==> src/rtl/mips_io_port_responder.sv <==
// ============================================================================
// Module  : mips_io_port_responder
// Brief   : Memory-mapped I/O responder. Byte FIFO to PortOut with a paced
//           drain, and a synchronized PortIn with a sticky change flag.
//           Optional interrupt output enabled by macro MIPS_IO_IRQ_EN.
// Revision: 1.0 - initial release
// ============================================================================
`default_nettype none

module mips_io_port_responder #(
  parameter logic [31:0] IO_BASE    = 32'hFFFF_0000,
  parameter int          FIFO_DEPTH = 4,
  parameter int          PORT_WIDTH = 8,
  parameter logic [15:0] DIV_RESET  = 16'd0
) (
  input  logic                  clk,
  input  logic                  reset,
  input  logic                  MemWrite,
  input  logic                  MemRead,
  input  logic [31:0]           Address,
  input  logic [31:0]           WriteData,
  output logic [31:0]           ReadData,
  output logic                  MemHit,
  input  logic [PORT_WIDTH-1:0] PortIn,
  output logic [PORT_WIDTH-1:0] PortOut
`ifdef MIPS_IO_IRQ_EN
  ,
  output logic                  irq
`endif
);

  localparam int AW = $clog2(FIFO_DEPTH);
  localparam logic [AW:0] FULL_COUNT = FIFO_DEPTH[AW:0];

  localparam logic [0:0] IDLE = 1'b0;
  localparam logic [0:0] WAIT = 1'b1;

  logic [0:0]            state, state_next;
  logic [15:0]           pc;
  logic [15:0]           divisor;
  logic [PORT_WIDTH-1:0] mem [FIFO_DEPTH];
  logic [AW-1:0]         wr_ptr, rd_ptr;
  logic [AW:0]           count;
  logic [PORT_WIDTH-1:0] s1, s2, s3;
  logic                  in_changed, overflow;
  logic [31:0]           status, ctrl_rd, rdata_sel;
  logic                  pop, pc_dec;
  logic                  unused_bits;

  wire [1:0] offset    = Address[3:2];
  wire       empty     = (count == '0);
  wire       full      = (count == FULL_COUNT);
  wire       write_op  = MemHit & MemWrite;
  // A simultaneous store suppresses any read side effect.
  wire       read_op   = MemHit & MemRead & ~MemWrite;
  wire       push_req  = write_op & (offset == 2'd0);
  wire       ctrl_wr   = write_op & (offset == 2'd3);
  wire       status_rd = read_op & (offset == 2'd2);
  wire       do_push   = push_req & (~full | pop);
  wire       ovf_set   = push_req & full & ~pop;

  assign MemHit      = (Address[31:4] == IO_BASE[31:4]);
  assign unused_bits = ^{Address[1:0], WriteData[31:16]};

  always_ff @(posedge clk) begin
    if (!reset) state <= IDLE;
    else        state <= state_next;
  end

  always_comb begin
    state_next = state;
    case (state)
      IDLE:    if (!empty && divisor != 16'd0) state_next = WAIT;
      WAIT:    if (pc == 16'd1) state_next = IDLE;
      default: state_next = IDLE;
    endcase
  end

  always_comb begin
    pop    = 1'b0;
    pc_dec = 1'b0;
    case (state)
      IDLE:    pop    = !empty;
      WAIT:    pc_dec = 1'b1;
      default: ;
    endcase
  end

  always_ff @(posedge clk) begin
    if (reset && do_push) mem[wr_ptr] <= WriteData[PORT_WIDTH-1:0];
  end

  always_ff @(posedge clk) begin
    if (!reset) begin
      wr_ptr     <= '0;
      rd_ptr     <= '0;
      count      <= '0;
      PortOut    <= '0;
      pc         <= 16'd0;
      divisor    <= DIV_RESET;
      s1         <= '0;
      s2         <= '0;
      s3         <= '0;
      in_changed <= 1'b0;
      overflow   <= 1'b0;
    end else begin
      if (do_push) wr_ptr <= wr_ptr + 1'b1;
      if (pop) begin
        rd_ptr  <= rd_ptr + 1'b1;
        PortOut <= mem[rd_ptr];
        pc      <= divisor;
      end else if (pc_dec) begin
        pc <= pc - 16'd1;
      end
      if (do_push && !pop)      count <= count + 1'b1;
      else if (pop && !do_push) count <= count - 1'b1;
      if (ctrl_wr) divisor <= WriteData[15:0];
      s1 <= PortIn;
      s2 <= s1;
      s3 <= s2;
      // Set events take priority over the read-to-clear.
      in_changed <= (s2 != s3) | (in_changed & ~status_rd);
      overflow   <= ovf_set | (overflow & ~status_rd);
    end
  end

`ifdef MIPS_IO_IRQ_EN
  logic irq_en;

  always_ff @(posedge clk) begin
    if (!reset) begin
      irq_en <= 1'b0;
      irq    <= 1'b0;
    end else begin
      if (ctrl_wr) irq_en <= WriteData[16];
      irq <= irq_en & (in_changed | overflow);
    end
  end

  assign ctrl_rd = {15'd0, irq_en, divisor};
`else
  assign ctrl_rd = {16'd0, divisor};
`endif

  assign status = {19'd0, 5'(count), 4'd0, overflow, in_changed, full, empty};

  always_comb begin
    rdata_sel = 32'd0;
    case (offset)
      2'd0:    rdata_sel = 32'(PortOut);
      2'd1:    rdata_sel = 32'(s2);
      2'd2:    rdata_sel = status;
      default: rdata_sel = ctrl_rd;
    endcase
  end

  assign ReadData = (MemHit && MemRead) ? rdata_sel : 32'd0;

endmodule

`default_nettype wire

==> config.mk <==
export PLATFORM = ihp-sg13g2
export DESIGN_NAME = mips_io_port_responder
export DESIGN_NICKNAME = d
export VERILOG_FILES = /design/src/rtl/mips_io_port_responder.sv
export SDC_FILE = /design/constraint.sdc
export NUM_CORES = 1
export LEC_CHECK = 0
export BUFFER_PORTS_ARGS = -buffer_cell sg13g2_buf_4
export CAP_MARGIN = 25
export CORE_MARGIN = 25
export CORE_UTILIZATION = 55
export DETAILED_ROUTE_END_ITERATION = 8
export GPL_ROUTABILITY_DRIVEN = 0
export MAX_ROUTING_LAYER = Metal4
export PLACE_DENSITY = 0.81
export SLEW_MARGIN = 30
export SYNTH_ARGS = -nofsm -noshare
export SYNTH_HDL_FRONTEND = slang
export SYNTH_SLANG_ARGS = --single-unit
==> constraint.sdc <==
create_clock -name clk -period 1.8 [get_ports clk]
set_clock_uncertainty 0.15 [all_clocks]
set_input_delay 0.09 -clock clk [delete_from_list [all_inputs] [get_ports clk]]
set_output_delay 0.09 -clock clk [all_outputs]
set_load 0.005 [all_outputs]
==> ihp-sg13g2_excerpts/config.mk <==
# Some lines of ihp-sg13g2/config.mk
# The design's config.mk overrides what is set with ?=.
export DONT_USE_CELLS += \
sg13g2_lgcp_1 \
sg13g2_sighold \
sg13g2_slgcp_1 \
sg13g2_dfrbp_2
export IO_PLACER_V ?= Metal2
export IO_PLACER_H ?= Metal3
export CORE_MARGIN ?= 17.5
export PLACE_DENSITY ?= 0.65
export MIN_ROUTING_LAYER    ?= Metal2
export MAX_ROUTING_LAYER    ?= Metal5
==> ihp-sg13g2_excerpts/tech.lef <==
# Some lines of ihp-sg13g2/lef/sg13g2_tech.lef
LAYER Metal2
  TYPE ROUTING ;
  DIRECTION VERTICAL ;
  PITCH 0.48 ;
  WIDTH 0.20 ;
END Metal2
LAYER Metal3
  TYPE ROUTING ;
  DIRECTION HORIZONTAL ;
  PITCH 0.42 ;
  WIDTH 0.20 ;
END Metal3
LAYER Metal4
  TYPE ROUTING ;
  DIRECTION VERTICAL ;
  PITCH 0.48 ;
  WIDTH 0.20 ;
END Metal4
LAYER Metal5
  TYPE ROUTING ;
  DIRECTION HORIZONTAL ;
  PITCH 0.42 ;
  WIDTH 0.20 ;
END Metal5
# Some lines of ihp-sg13g2/lef/sg13g2_stdcell.lef
SITE CoreSite
  CLASS CORE ;
  SIZE 0.48 BY 3.78 ;
END CoreSite
==> ihp-sg13g2_excerpts/setRC.tcl <==
# Some lines of ihp-sg13g2/setRC.tcl
# kohm/um and pF/um, for estimates until the routed wires are extracted.
set_layer_rc -layer Metal2 -resistance 2.53519E-03 -capacitance 1.69121E-04
set_layer_rc -layer Metal3 -resistance 1.54329E-03 -capacitance 1.82832E-04
set_layer_rc -layer Metal4 -resistance 6.31424E-04 -capacitance 1.66454E-04
set_layer_rc -layer Metal5 -resistance 6.84051E-04 -capacitance 8.57431E-05
set_wire_rc -signal -resistance 2.07259E-03 -capacitance 1.73072E-04
set_wire_rc -clock -resistance 2.48603E-03 -capacitance 1.44812E-04
==> ihp-sg13g2_excerpts/cells.lib <==
/* An excerpt, not the whole library; the values are those that the flow read. It holds, for a
   selection of cell families, the type with the most total area after synthesis. Some cells of the
   worst setup path after layout are included. Some of that path's arcs have their delay table, in
   full. The other tables are samples, cut to their first index points. Other cells, attributes and
   tables are omitted. */
/* ihp-sg13g2/lib/sg13g2_stdcell_typ_1p20V_25C.lib */
library (sg13g2_stdcell_typ_1p20V_25C) {
  delay_model : table_lookup;
  capacitive_load_unit (1,pf);
  leakage_power_unit : "1pW";
  time_unit : "1ns";
  voltage_unit : "1V";
  input_threshold_pct_fall : 50;
  input_threshold_pct_rise : 50;
  nom_temperature : 25;
  nom_voltage : 1.2;
  output_threshold_pct_fall : 50;
  output_threshold_pct_rise : 50;
  slew_lower_threshold_pct_fall : 20;
  slew_lower_threshold_pct_rise : 20;
  slew_upper_threshold_pct_fall : 80;
  slew_upper_threshold_pct_rise : 80;
  operating_conditions (sg13g2_stdcell_typ_1p20V_25C) {
    process : 1;
    temperature : 25;
    voltage : 1.2;
  }
  power_lut_template (POWER_7x7ds1) {
    variable_1 : input_transition_time;
    variable_2 : total_output_net_capacitance;
  }
  lu_table_template (TIMING_DELAY_7x7ds1) {
    variable_1 : input_net_transition;
    variable_2 : total_output_net_capacitance;
  }
  power_lut_template (passive_POWER_7x1ds1) {
    variable_1 : input_transition_time;
  }
  cell (sg13g2_a21oi_1) {
    area : 9.072;
    cell_leakage_power : 114.477;
    pin (Y) {
      direction : "output";
      function : "!((A1*A2)+B1)";
    }
    pin (A1) {
      direction : "input";
      capacitance : 0.00301392;
    }
    pin (A2) {
      direction : "input";
      capacitance : 0.00304949;
    }
    pin (B1) {
      direction : "input";
      capacitance : 0.00287829;
    }
  }
  cell (sg13g2_and2_1) {
    area : 9.072;
    cell_leakage_power : 137.61;
    pin (X) {
      direction : "output";
      function : "(A*B)";
    }
    pin (A) {
      direction : "input";
      capacitance : 0.00254256;
    }
    pin (B) {
      direction : "input";
      capacitance : 0.00253612;
    }
  }
  cell (sg13g2_buf_1) {
    area : 7.2576;
    cell_leakage_power : 110.317;
    pin (X) {
      direction : "output";
      function : "A";
    }
    pin (A) {
      direction : "input";
      capacitance : 0.00226339;
    }
  }
  cell (sg13g2_buf_4) {
    area : 14.5152;
    pin (X) {
      direction : "output";
      function : "A";
      timing () {
        related_pin : "A";
        timing_sense : positive_unate;
        timing_type : combinational;
        cell_fall (TIMING_DELAY_7x7ds1) {
          index_1 ("0.0186, 0.0966, 0.174, 0.3294, 0.6408, 1.263, 2.5074");
          index_2 ("0.001, 0.0936, 0.156, 0.2592, 0.432, 0.72, 1.2");
          values ( \
            "0.0624446, 0.126646, 0.162059, 0.219971, 0.3164, 0.47678, 0.744084", \
            "0.0998451, 0.165055, 0.200625, 0.258456, 0.354944, 0.515315, 0.782426", \
            "0.124525, 0.191821, 0.227359, 0.285247, 0.381483, 0.541902, 0.809068", \
            "0.159644, 0.231784, 0.267445, 0.325087, 0.421314, 0.581694, 0.848629", \
            "0.206049, 0.287523, 0.324136, 0.381138, 0.476863, 0.636349, 0.903047", \
            "0.260422, 0.356317, 0.393672, 0.451581, 0.546171, 0.704788, 0.970741", \
            "0.316414, 0.433542, 0.476436, 0.536923, 0.632485, 0.792146, 1.05667" \
          );
        }
      }
    }
    pin (A) {
      direction : "input";
      capacitance : 0.00370215;
    }
  }
  cell (sg13g2_dfrbpq_1) {
    area : 48.9888;
    cell_leakage_power : 510.516;
    pin (Q) {
      direction : "output";
      function : "IQ";
    }
    pin (CLK) {
      direction : "input";
      capacitance : 0.00276968;
      internal_power () {
        rise_power (passive_POWER_7x1ds1) {
          index_1 ("0.0186, 0.0966");
          values ( \
            "0.0110468, 0.0106605" \
          );
        }
      }
    }
    pin (D) {
      direction : "input";
      capacitance : 0.00141962;
    }
    pin (RESET_B) {
      direction : "input";
      capacitance : 0.00508666;
    }
    ff (IQ,IQN) {
      clear : "RESET_B'";
      clocked_on : "CLK";
      next_state : "D";
    }
  }
  cell (sg13g2_inv_2) {
    area : 7.2576;
    pin (Y) {
      direction : "output";
      function : "!(A)";
      timing () {
        related_pin : "A";
        timing_sense : negative_unate;
        timing_type : combinational;
        cell_rise (TIMING_DELAY_7x7ds1) {
          index_1 ("0.0186, 0.0966, 0.174, 0.3294, 0.6408, 1.263, 2.5074");
          index_2 ("0.001, 0.0468, 0.078, 0.1296, 0.216, 0.36, 0.6");
          values ( \
            "0.0178818, 0.0843021, 0.127549, 0.198992, 0.318416, 0.517816, 0.849262", \
            "0.0336635, 0.126716, 0.171697, 0.243441, 0.362913, 0.562381, 0.893961", \
            "0.0413265, 0.160105, 0.210484, 0.285225, 0.40538, 0.604393, 0.936297", \
            "0.0504743, 0.212087, 0.275556, 0.362528, 0.490817, 0.692684, 1.02415", \
            "0.0607632, 0.287058, 0.372857, 0.486796, 0.641531, 0.862875, 1.20346", \
            "0.0707555, 0.383972, 0.507, 0.661913, 0.86813, 1.14253, 1.5285", \
            "0.0768273, 0.504002, 0.678295, 0.903117, 1.18919, 1.56176, 2.05379" \
          );
        }
      }
    }
    pin (A) {
      direction : "input";
      capacitance : 0.00567488;
    }
  }
  cell (sg13g2_mux2_1) {
    area : 18.144;
    cell_leakage_power : 246.339;
    pin (X) {
      direction : "output";
      function : "(!S*A0)+(S*A1)";
      internal_power () {
        related_pin : "S";
        rise_power (POWER_7x7ds1) {
          index_1 ("0.0186, 0.0966");
          index_2 ("0.001, 0.0234, 0.039");
          values ( \
            "0.00907677, 0.00945737, 0.00948487", \
            "0.00898543, 0.00934673, 0.00940513" \
          );
        }
      }
    }
    pin (A0) {
      direction : "input";
      capacitance : 0.00278055;
    }
    pin (A1) {
      direction : "input";
      capacitance : 0.00288461;
    }
    pin (S) {
      direction : "input";
      capacitance : 0.00505031;
    }
  }
  cell (sg13g2_nand4_1) {
    area : 10.8864;
    pin (Y) {
      direction : "output";
      function : "!(A*B*C*D)";
      timing () {
        related_pin : "D";
        timing_sense : negative_unate;
        timing_type : combinational;
        cell_fall (TIMING_DELAY_7x7ds1) {
          index_1 ("0.0186, 0.0966, 0.174, 0.3294, 0.6408, 1.263, 2.5074");
          index_2 ("0.001, 0.0234, 0.039, 0.0648, 0.108, 0.18, 0.3");
          values ( \
            "0.0829563, 0.26089, 0.383439, 0.585524, 0.924268, 1.4886, 2.429", \
            "0.108794, 0.289985, 0.412895, 0.615797, 0.954387, 1.51909, 2.45905", \
            "0.1265, 0.313436, 0.436884, 0.639755, 0.978807, 1.54337, 2.48389", \
            "0.15249, 0.354015, 0.480567, 0.684932, 1.02435, 1.58912, 2.53059", \
            "0.187634, 0.422377, 0.557601, 0.77073, 1.11463, 1.68012, 2.62139", \
            "0.228723, 0.531543, 0.685669, 0.918641, 1.28188, 1.86062, 2.80524", \
            "0.284925, 0.693449, 0.885356, 1.15815, 1.56272, 2.18255, 3.1595" \
          );
        }
      }
    }
    pin (A) {
      direction : "input";
      capacitance : 0.00287103;
    }
    pin (B) {
      direction : "input";
      capacitance : 0.00301034;
    }
    pin (C) {
      direction : "input";
      capacitance : 0.00302907;
    }
    pin (D) {
      direction : "input";
      capacitance : 0.00299934;
    }
  }
}
# ---- Word level (Yosys, flattened, before mapping)
# Memories as Yosys holds them, arrays and structs flattened. A register that Yosys moved wholly into a read port is not among the register bits.
# Index checks and enable logic that the tools add are counted.
dict set report word_totals {
  ff_bits 66
  ramBits 32
  in_bits 76
  output_inout_bits 41
  elab_cells 70
  mem_count 1
}
# memory words width read_ports rd_ports_with_merged_regs write_ports line_no
set mem_list {}
lappend mem_list {mem 4 8 1 1 1 41} ;# logic [PORT_WIDTH-1:0] mem [FIFO_DEPTH];
dict set report classes {
  n_addsub 5
  n_eq_ne 7
  mux 13
  bitwise 19
  reduce_logical 14
}
# op count
set ops {}
lappend ops {{one-hot mux 16 bit (3 select lines)} 1}
lappend ops {{2-to-1 mux 16 bit} 2}
lappend ops {{2-to-1 mux 32 bit} 1}
lappend ops {{== test 28 bit (second input constant)} 1}
lappend ops {{== test 16 x 1 -> 1 bit (second input constant)} 1}
lappend ops {{nonzero test 16 bit} 1}
lappend ops {{subtractor 16 x 1 -> 16 bit (second input constant)} 1}
lappend ops {{bitwise AND 1 bit} 11}
lappend ops {{!= test 8 bit} 1}
lappend ops {{2-to-1 mux 1 bit} 6}
lappend ops {{2-to-1 mux 3 bit} 2}
lappend ops {{logical AND 1 bit} 5}
lappend ops {{NOT 1 bit} 5}
lappend ops {{adder 2 x 1 -> 2 bit (second input constant)} 2}
lappend ops {{== test 2 bit (second input constant)} 2}
lappend ops {{logical NOT 1 bit} 4}
lappend ops {{nonzero test 2 bit} 2}
lappend ops {{adder 3 x 1 -> 3 bit (second input constant)} 1}
lappend ops {{== test 3 bit (second input constant)} 1}
lappend ops {{logical NOT 3 bit} 1}
lappend ops {{OR 1 bit} 3}
lappend ops {{subtractor 3 x 1 -> 3 bit (second input constant)} 1}
lappend ops {{== test 2 x 1 -> 1 bit (second input constant)} 1}
lappend ops {{logical NOT 2 bit} 1}
lappend ops {{one-hot mux 1 bit (2 select lines)} 1}

# ---- Depth between registers and ports, before layout
dict set report logic_depth {
  depth_word 9
  depth_mapped 9
  ltp_nobuf 6
}

# ---- Worst setup path after synthesis
# No wires, ideal clock.
dict set report synth_path {
  path_type {reg2reg}
  startpoint {register pc[6]}
  endpoint {register pc[13]}
  setup_ps 129
  t_arrival_ps 1065
  required_time_ps 1521
  setup_slack_ps 455
  stages_incl_launch_ff 7
  n_path_buf 1
  synth_period_minus_slack_ps 1345
  cell_sequence {dfrbpq_1 nor3_1 nand3b_1 buf_1 nor4_1 mux2_1 nor3_1}
}
dict set report synth_via {
  elab_chain_len 3
}
# element line_no
set synth_lines {}
lappend synth_lines {{start, declared} 39} ;# logic [15:0] pc;
lappend synth_lines {{start signal, assigned} 111} ;# pc <= divisor;
lappend synth_lines {{start signal, assigned} 113} ;# pc <= pc - 16'd1;
lappend synth_lines {{subtractor 16 x 1 -> 16 bit} 113}
lappend synth_lines {{2-to-1 mux 16 bit} 112} ;# end else if (pc_dec) begin
lappend synth_lines {{2-to-1 mux 16 bit} 108} ;# if (pop) begin
# No other way between the ends. The select of a mux whose other input is x is not followed.
# A chain may end at the register's enable or synchronous reset.

# ---- Worst setup path in the final report
dict set report layout_path {
  startpoint {input Address[8]}
  endpoint {output ReadData[4]}
}
dict set report layout_via {
  elab_chain_len 3
}
# element line_no
set layout_lines {}
lappend layout_lines {{start, declared} 20} ;# input logic [31:0] Address,
lappend layout_lines {{== test 28 bit} 62} ;# assign MemHit = (Address[31:4] == IO_BASE[31:4]);
lappend layout_lines {{logical AND 1 bit} 157} ;# assign ReadData = (MemHit && MemRead) ? rdata_sel : 32'd0;
lappend layout_lines {{2-to-1 mux 32 bit} 157}
lappend layout_lines {{end, declared} 22} ;# output logic [31:0] ReadData,
# No other way between the ends.

# ---- The excerpt's cells in the synthesized netlist
# cell_type count total_area_um2
set synth_cells_by_type {}
lappend synth_cells_by_type {dfrbpq_1 106 5192.8}
lappend synth_cells_by_type {mux2_1 42 762.0}
lappend synth_cells_by_type {a21oi_1 55 499.0}
lappend synth_cells_by_type {and2_1 41 372.0}
lappend synth_cells_by_type {buf_1 47 341.1}
lappend synth_cells_by_type {nand4_1 15 163.3}
lappend synth_cells_by_type {buf_4 2 29.0}
lappend synth_cells_by_type {inv_2 1 7.3}
lappend synth_cells_by_type {{types not in the excerpt (25)} 227 2510.8}
lappend synth_cells_by_type {total 536 9877.3}

# ---- Cell delays on the worst setup path of the routed design
# Extracted parasitics: loads include the wires, and delays are computed at the effective capacitance, not at the whole load.
dict set report layout_path_start {
  path_type {in2out}
  port_arrival_ns 0.0900
}
# cell_type pins edges input_wire_delay_ns in_slew_ns load_cap_pF arc_delay_ns
set layout_path_arcs {}
lappend layout_path_arcs {buf_4 A->X fall->fall 0.0001 0.0002 0.0077 0.0582}
lappend layout_path_arcs {nor4_2 A->Y fall->rise 0.0001 0.0204 0.0066 0.1456}
lappend layout_path_arcs {and3_1 A->X rise->rise 0.0000 0.1155 0.0068 0.1473}
lappend layout_path_arcs {nand4_1 D->Y rise->fall 0.0001 0.0469 0.0155 0.2079}
lappend layout_path_arcs {inv_2 A->Y fall->rise 0.0003 0.1987 0.0185 0.0906}
lappend layout_path_arcs {buf_1 A->X rise->rise 0.0001 0.0740 0.0288 0.1543}
lappend layout_path_arcs {nand2_1 B->Y rise->fall 0.0002 0.1234 0.0217 0.1671}
lappend layout_path_arcs {nor2_1 A->Y fall->rise 0.0004 0.1424 0.0063 0.1082}
lappend layout_path_arcs {buf_4 A->X rise->rise 0.0001 0.0800 0.0089 0.1102}
dict set report layout_path_end {
  t_arrival_ns 1.2809
  required_time_ns 1.5600
  setup_slack_ns 0.2791
}

==> impl_results.md <==
* Outcome: complete, but fails checks
* Failing checks: max-fanout violations
* Reg2Reg Depth at 5
* Die area at 0.0339 mm²
* Detailed-route via count at 4,553
* Remaining global-route overflow at 0
* Hpwl dp at 16,700 µm
* Ys Warns at 1
* Setup Buffers After CTS at 0
* CP Launch Type: input port
* DRC viols at 0
* PostCTS Resize Cnt at 0
* Worst Tran Pin Value at 0.386 ns
* Syn-to-layout area delta at 28.3%
* Synth unique cells at 33
* Placed inst area at 0.0118 mm²
* Initial Util at 56.0%
* Main area contributors after synthesis: dfrbpq_1, mux2_1, a21oi_1, mux4_1, and2_1
* Reg2reg end: pc[13]
* Initial antenna violation count at 0
* Ratio of cells with drive above 1 in the final layout at 13.6%
* Power Dens Cells at 443 mW/mm²
* H-tree levels at 4
* Die height at 184 µm
* Largest net degree at the start of global routing at 17
* Hold Buf Count CTS at 28
* WP data arrival at 1.28 ns
* Worst-case clock buffer depth at 2
* Post-synthesis compound-gate area fraction at 9.13%
* Vias in the first global route at 4,741
* WS Path Type: in2out
* TritonCTS clock tree: done
* VDD IR max at 6810 µV
* Yosys top cell area share at 52.6%
* Post-synthesis average cell area at 18.4 µm²
* IO Count at 117
* Worst path max stage delay at 0.21 ns
* R2R Setup Slk at 0.30 ns
* DRT iter0 DRCs at 302
* Hold path startpoint: s1[6]
* Mapped Area at 0.00988 mm²
* Register bit total from synthesis at 106
* Reg-to-reg critical path startpoint: pc[0]
* NumNets Final at 849
* Sequential area share after synthesis at 52.6%
* Post-synthesis mux area share at 12.3%
* Final min period at 1.52 ns
* Final wirelength at 21,200 µm
* Drt via density at 5.86
* Horiz. Die Dim at 184 µm
* Crit. End Element: output pin
* Root Driver: buf_4
* Slew Viols, Final at 0
* Yosys top cell by area: dfrbpq_1
* Tap cells at 0
* CP Launch Point: Address[8]
* Row count at 35
* Num CTS Buffers at 17
* Unrepaired setup endpoints after global routing: false
* Clock latency on the worst-skew pair at 0.34 ns
* Synthesized netlist cell count at 536
* Final number of setup-violating endpoints at 0
* Worst setup margin at 0.279 ns
* Max Cap Violations at 0
* Hold Crit Endpoint: s2[6]
* Initial DRT Pass Iterations at 4
* CP Max Fanout at 4
* First-pass GRT wire length at 33,300 µm
* Gr usage total at 12.0%
* Hold Crit Class: reg2reg
* Slew headroom at 84.6%
* CP cell instances: buf_4 > nor4_2 > and3_1 > nand4_1 > inv_2 > buf_1 > nand2_1 > nor2_1 > buf_4
* Final hold vios at 0
* TritonCTS Sinks at 106
* Most common cell on crit path: buf_4
* Final TNS setup at 0 ns
* Non-Filler Cell Area, Final at 0.0127 mm²
* Worst hold slack at 0.113 ns
* Diode count at 0
* CTS clk-pin slew, worst paths at 0.04 ns
* Post-synthesis simple-gate area fraction at 18.8%
* Critical Path RT at 1.56 ns
* Leak at 395 nW
* Xor/xnor share of the synthesized area at 1.47%
* Crit share post-route at 84.5%
* Max-fanout violation count at 1
* Post-route ant nets at 0
* Hold path depth at 1
* Wirelength per Cell at 27.3 µm
* Achievable frequency at 658 MHz
* # port buffers at 82
* Pre-CTS worst setup slack at 0.175 ns
* Total core area at 0.0177 mm²
* Slowest-stage cell, CP: nand4_1
* Main combinational cell family by area after synthesis: simple AND/OR/NAND/NOR gates
[power breakdown]
part | switching [W] | internal (W) | total [W]
Combinational | 0.000484 | 0.000480 | 0.000964
Sequential | 0.0000893 | 0.00331 | 0.00340
Clock | 0.000570 | 0.000681 | 0.00125
[final cells by class]
| cell class | count | area (µm²) |
|---|---|---|
| repair buffers | 157 | 1990 |
| multi-input cells | 359 | 4120 |
| fillers | 782 | 4980 |
| tie cells | 122 | 885 |
| flip-flops and latches | 106 | 5190 |
| clock buffers | 17 | 392 |
| clock inverters | 6 | 32.7 |
| inverters | 10 | 56.2 |
[cell usage after synthesis]
cell / number
tiehi: 1
tielo: 1
nand3b_1: 5
buf_4: 2
mux4_1: 12
nand3_1: 30
a22oi_1: 8
a21oi_1: 55
a221oi_1: 1
and3_1: 3
and2_1: 41
nor3_1: 10
and4_1: 7
buf_2: 8
xnor2_1: 10
or2_1: 4
o21ai_1: 29
inv_2: 1
nor3_2: 2
mux2_1: 42
nor2b_1: 10
dfrbpq_1: 106
nand4_1: 15
inv_1: 9
buf_1: 47
nor4_2: 3
buf_8: 2
nand2_1: 26
a21o_1: 3
nor2_2: 1
nand2b_1: 1
nor4_1: 7
nor2_1: 34
[cells in the final DEF (no fill, tap or decap)]
| cell type | Yosys | final |
|---|---|---|
| dfrbpq_1 | 106 | 106 |
| tiehi | 1 | 106 |
| buf_4 | 2 | 83 |
| a21oi_1 | 55 | 55 |
| buf_1 | 47 | 47 |
| mux2_1 | 42 | 42 |
| and2_1 | 41 | 41 |
| nor2_1 | 34 | 34 |
| nand3_1 | 30 | 30 |
| o21ai_1 | 29 | 29 |
| dlygate4sd3_1 | 0 | 28 |
| nand2_1 | 26 | 26 |
| tielo | 1 | 16 |
| buf_8 | 2 | 16 |
| nand4_1 | 15 | 15 |
| inv_1 | 9 | 15 |
| mux4_1 | 12 | 12 |
| nor2b_1 | 10 | 10 |
| xnor2_1 | 10 | 10 |
| nor3_1 | 10 | 10 |
| a22oi_1 | 8 | 8 |
| and4_1 | 7 | 7 |
| nor4_1 | 7 | 7 |
| nand3b_1 | 5 | 5 |
| or2_1 | 4 | 4 |
| nor4_2 | 3 | 3 |
| and3_1 | 3 | 3 |
| a21o_1 | 3 | 3 |
| nor3_2 | 2 | 2 |
| inv_2 | 1 | 1 |
| nor2_2 | 1 | 1 |
| nand2b_1 | 1 | 1 |
| a221oi_1 | 1 | 1 |
[worst max-delay path: cells and delay by family]
family / cells / cell delay, ns
buffers and inverters: 4 / 0.41
AND/OR/NAND/NOR: 5 / 0.79
[state kept, by name, summed over array words and instances (netlist names)]
name / cells
mem: 32
divisor: 16
pc: 16
PortOut: 8
s1: 8
s2: 8
s3: 8
count: 3
rd_ptr: 2
wr_ptr: 2
in_changed: 1
overflow: 1
state: 1
[metal layers]
metal   routed length [µm]  part of all wire [%]  track usage (%)
Metal5                   0                     0                -
Metal4                1030                   4.8            0.319
Metal3                8820                    42             12.6
Metal2               11400                    54             22.9
[cell families after synthesis]
group           count (synthesis)
simple gates                  199
flops                         106
compound gates                 96
buf+inv                        69
mux                            54
xor+xnor                       10
other cells                     2
[through the flow]
step | total power, W | std cells | utilization [%]
floorplan | 0.00410 | 656 | -
global placement | 0.00429 | 726 | 66.8
detailed placement | 0.00432 | 726 | 66.8
CTS | 0.00562 | 777 | 71.8
global route | 0.00581 | 777 | 71.8
finish | 0.00562 | 777 | 71.8
[worst max path at each step]
stage | cells past startpoint | endpoint | slack, ns
5_1_grt | 5 | mem[3][1] | 0.14
4_1_cts | 9 | ReadData[12] | 0.27
3_5_place_dp | 7 | mem[0][5] | 0.18
2_1_floorplan | 6 | pc[13] | 0.46
6_report | 9 | ReadData[4] | 0.28
3_3_place_gp | 7 | mem[0][6] | 0.25
Power figures use the tool's default switching activity.
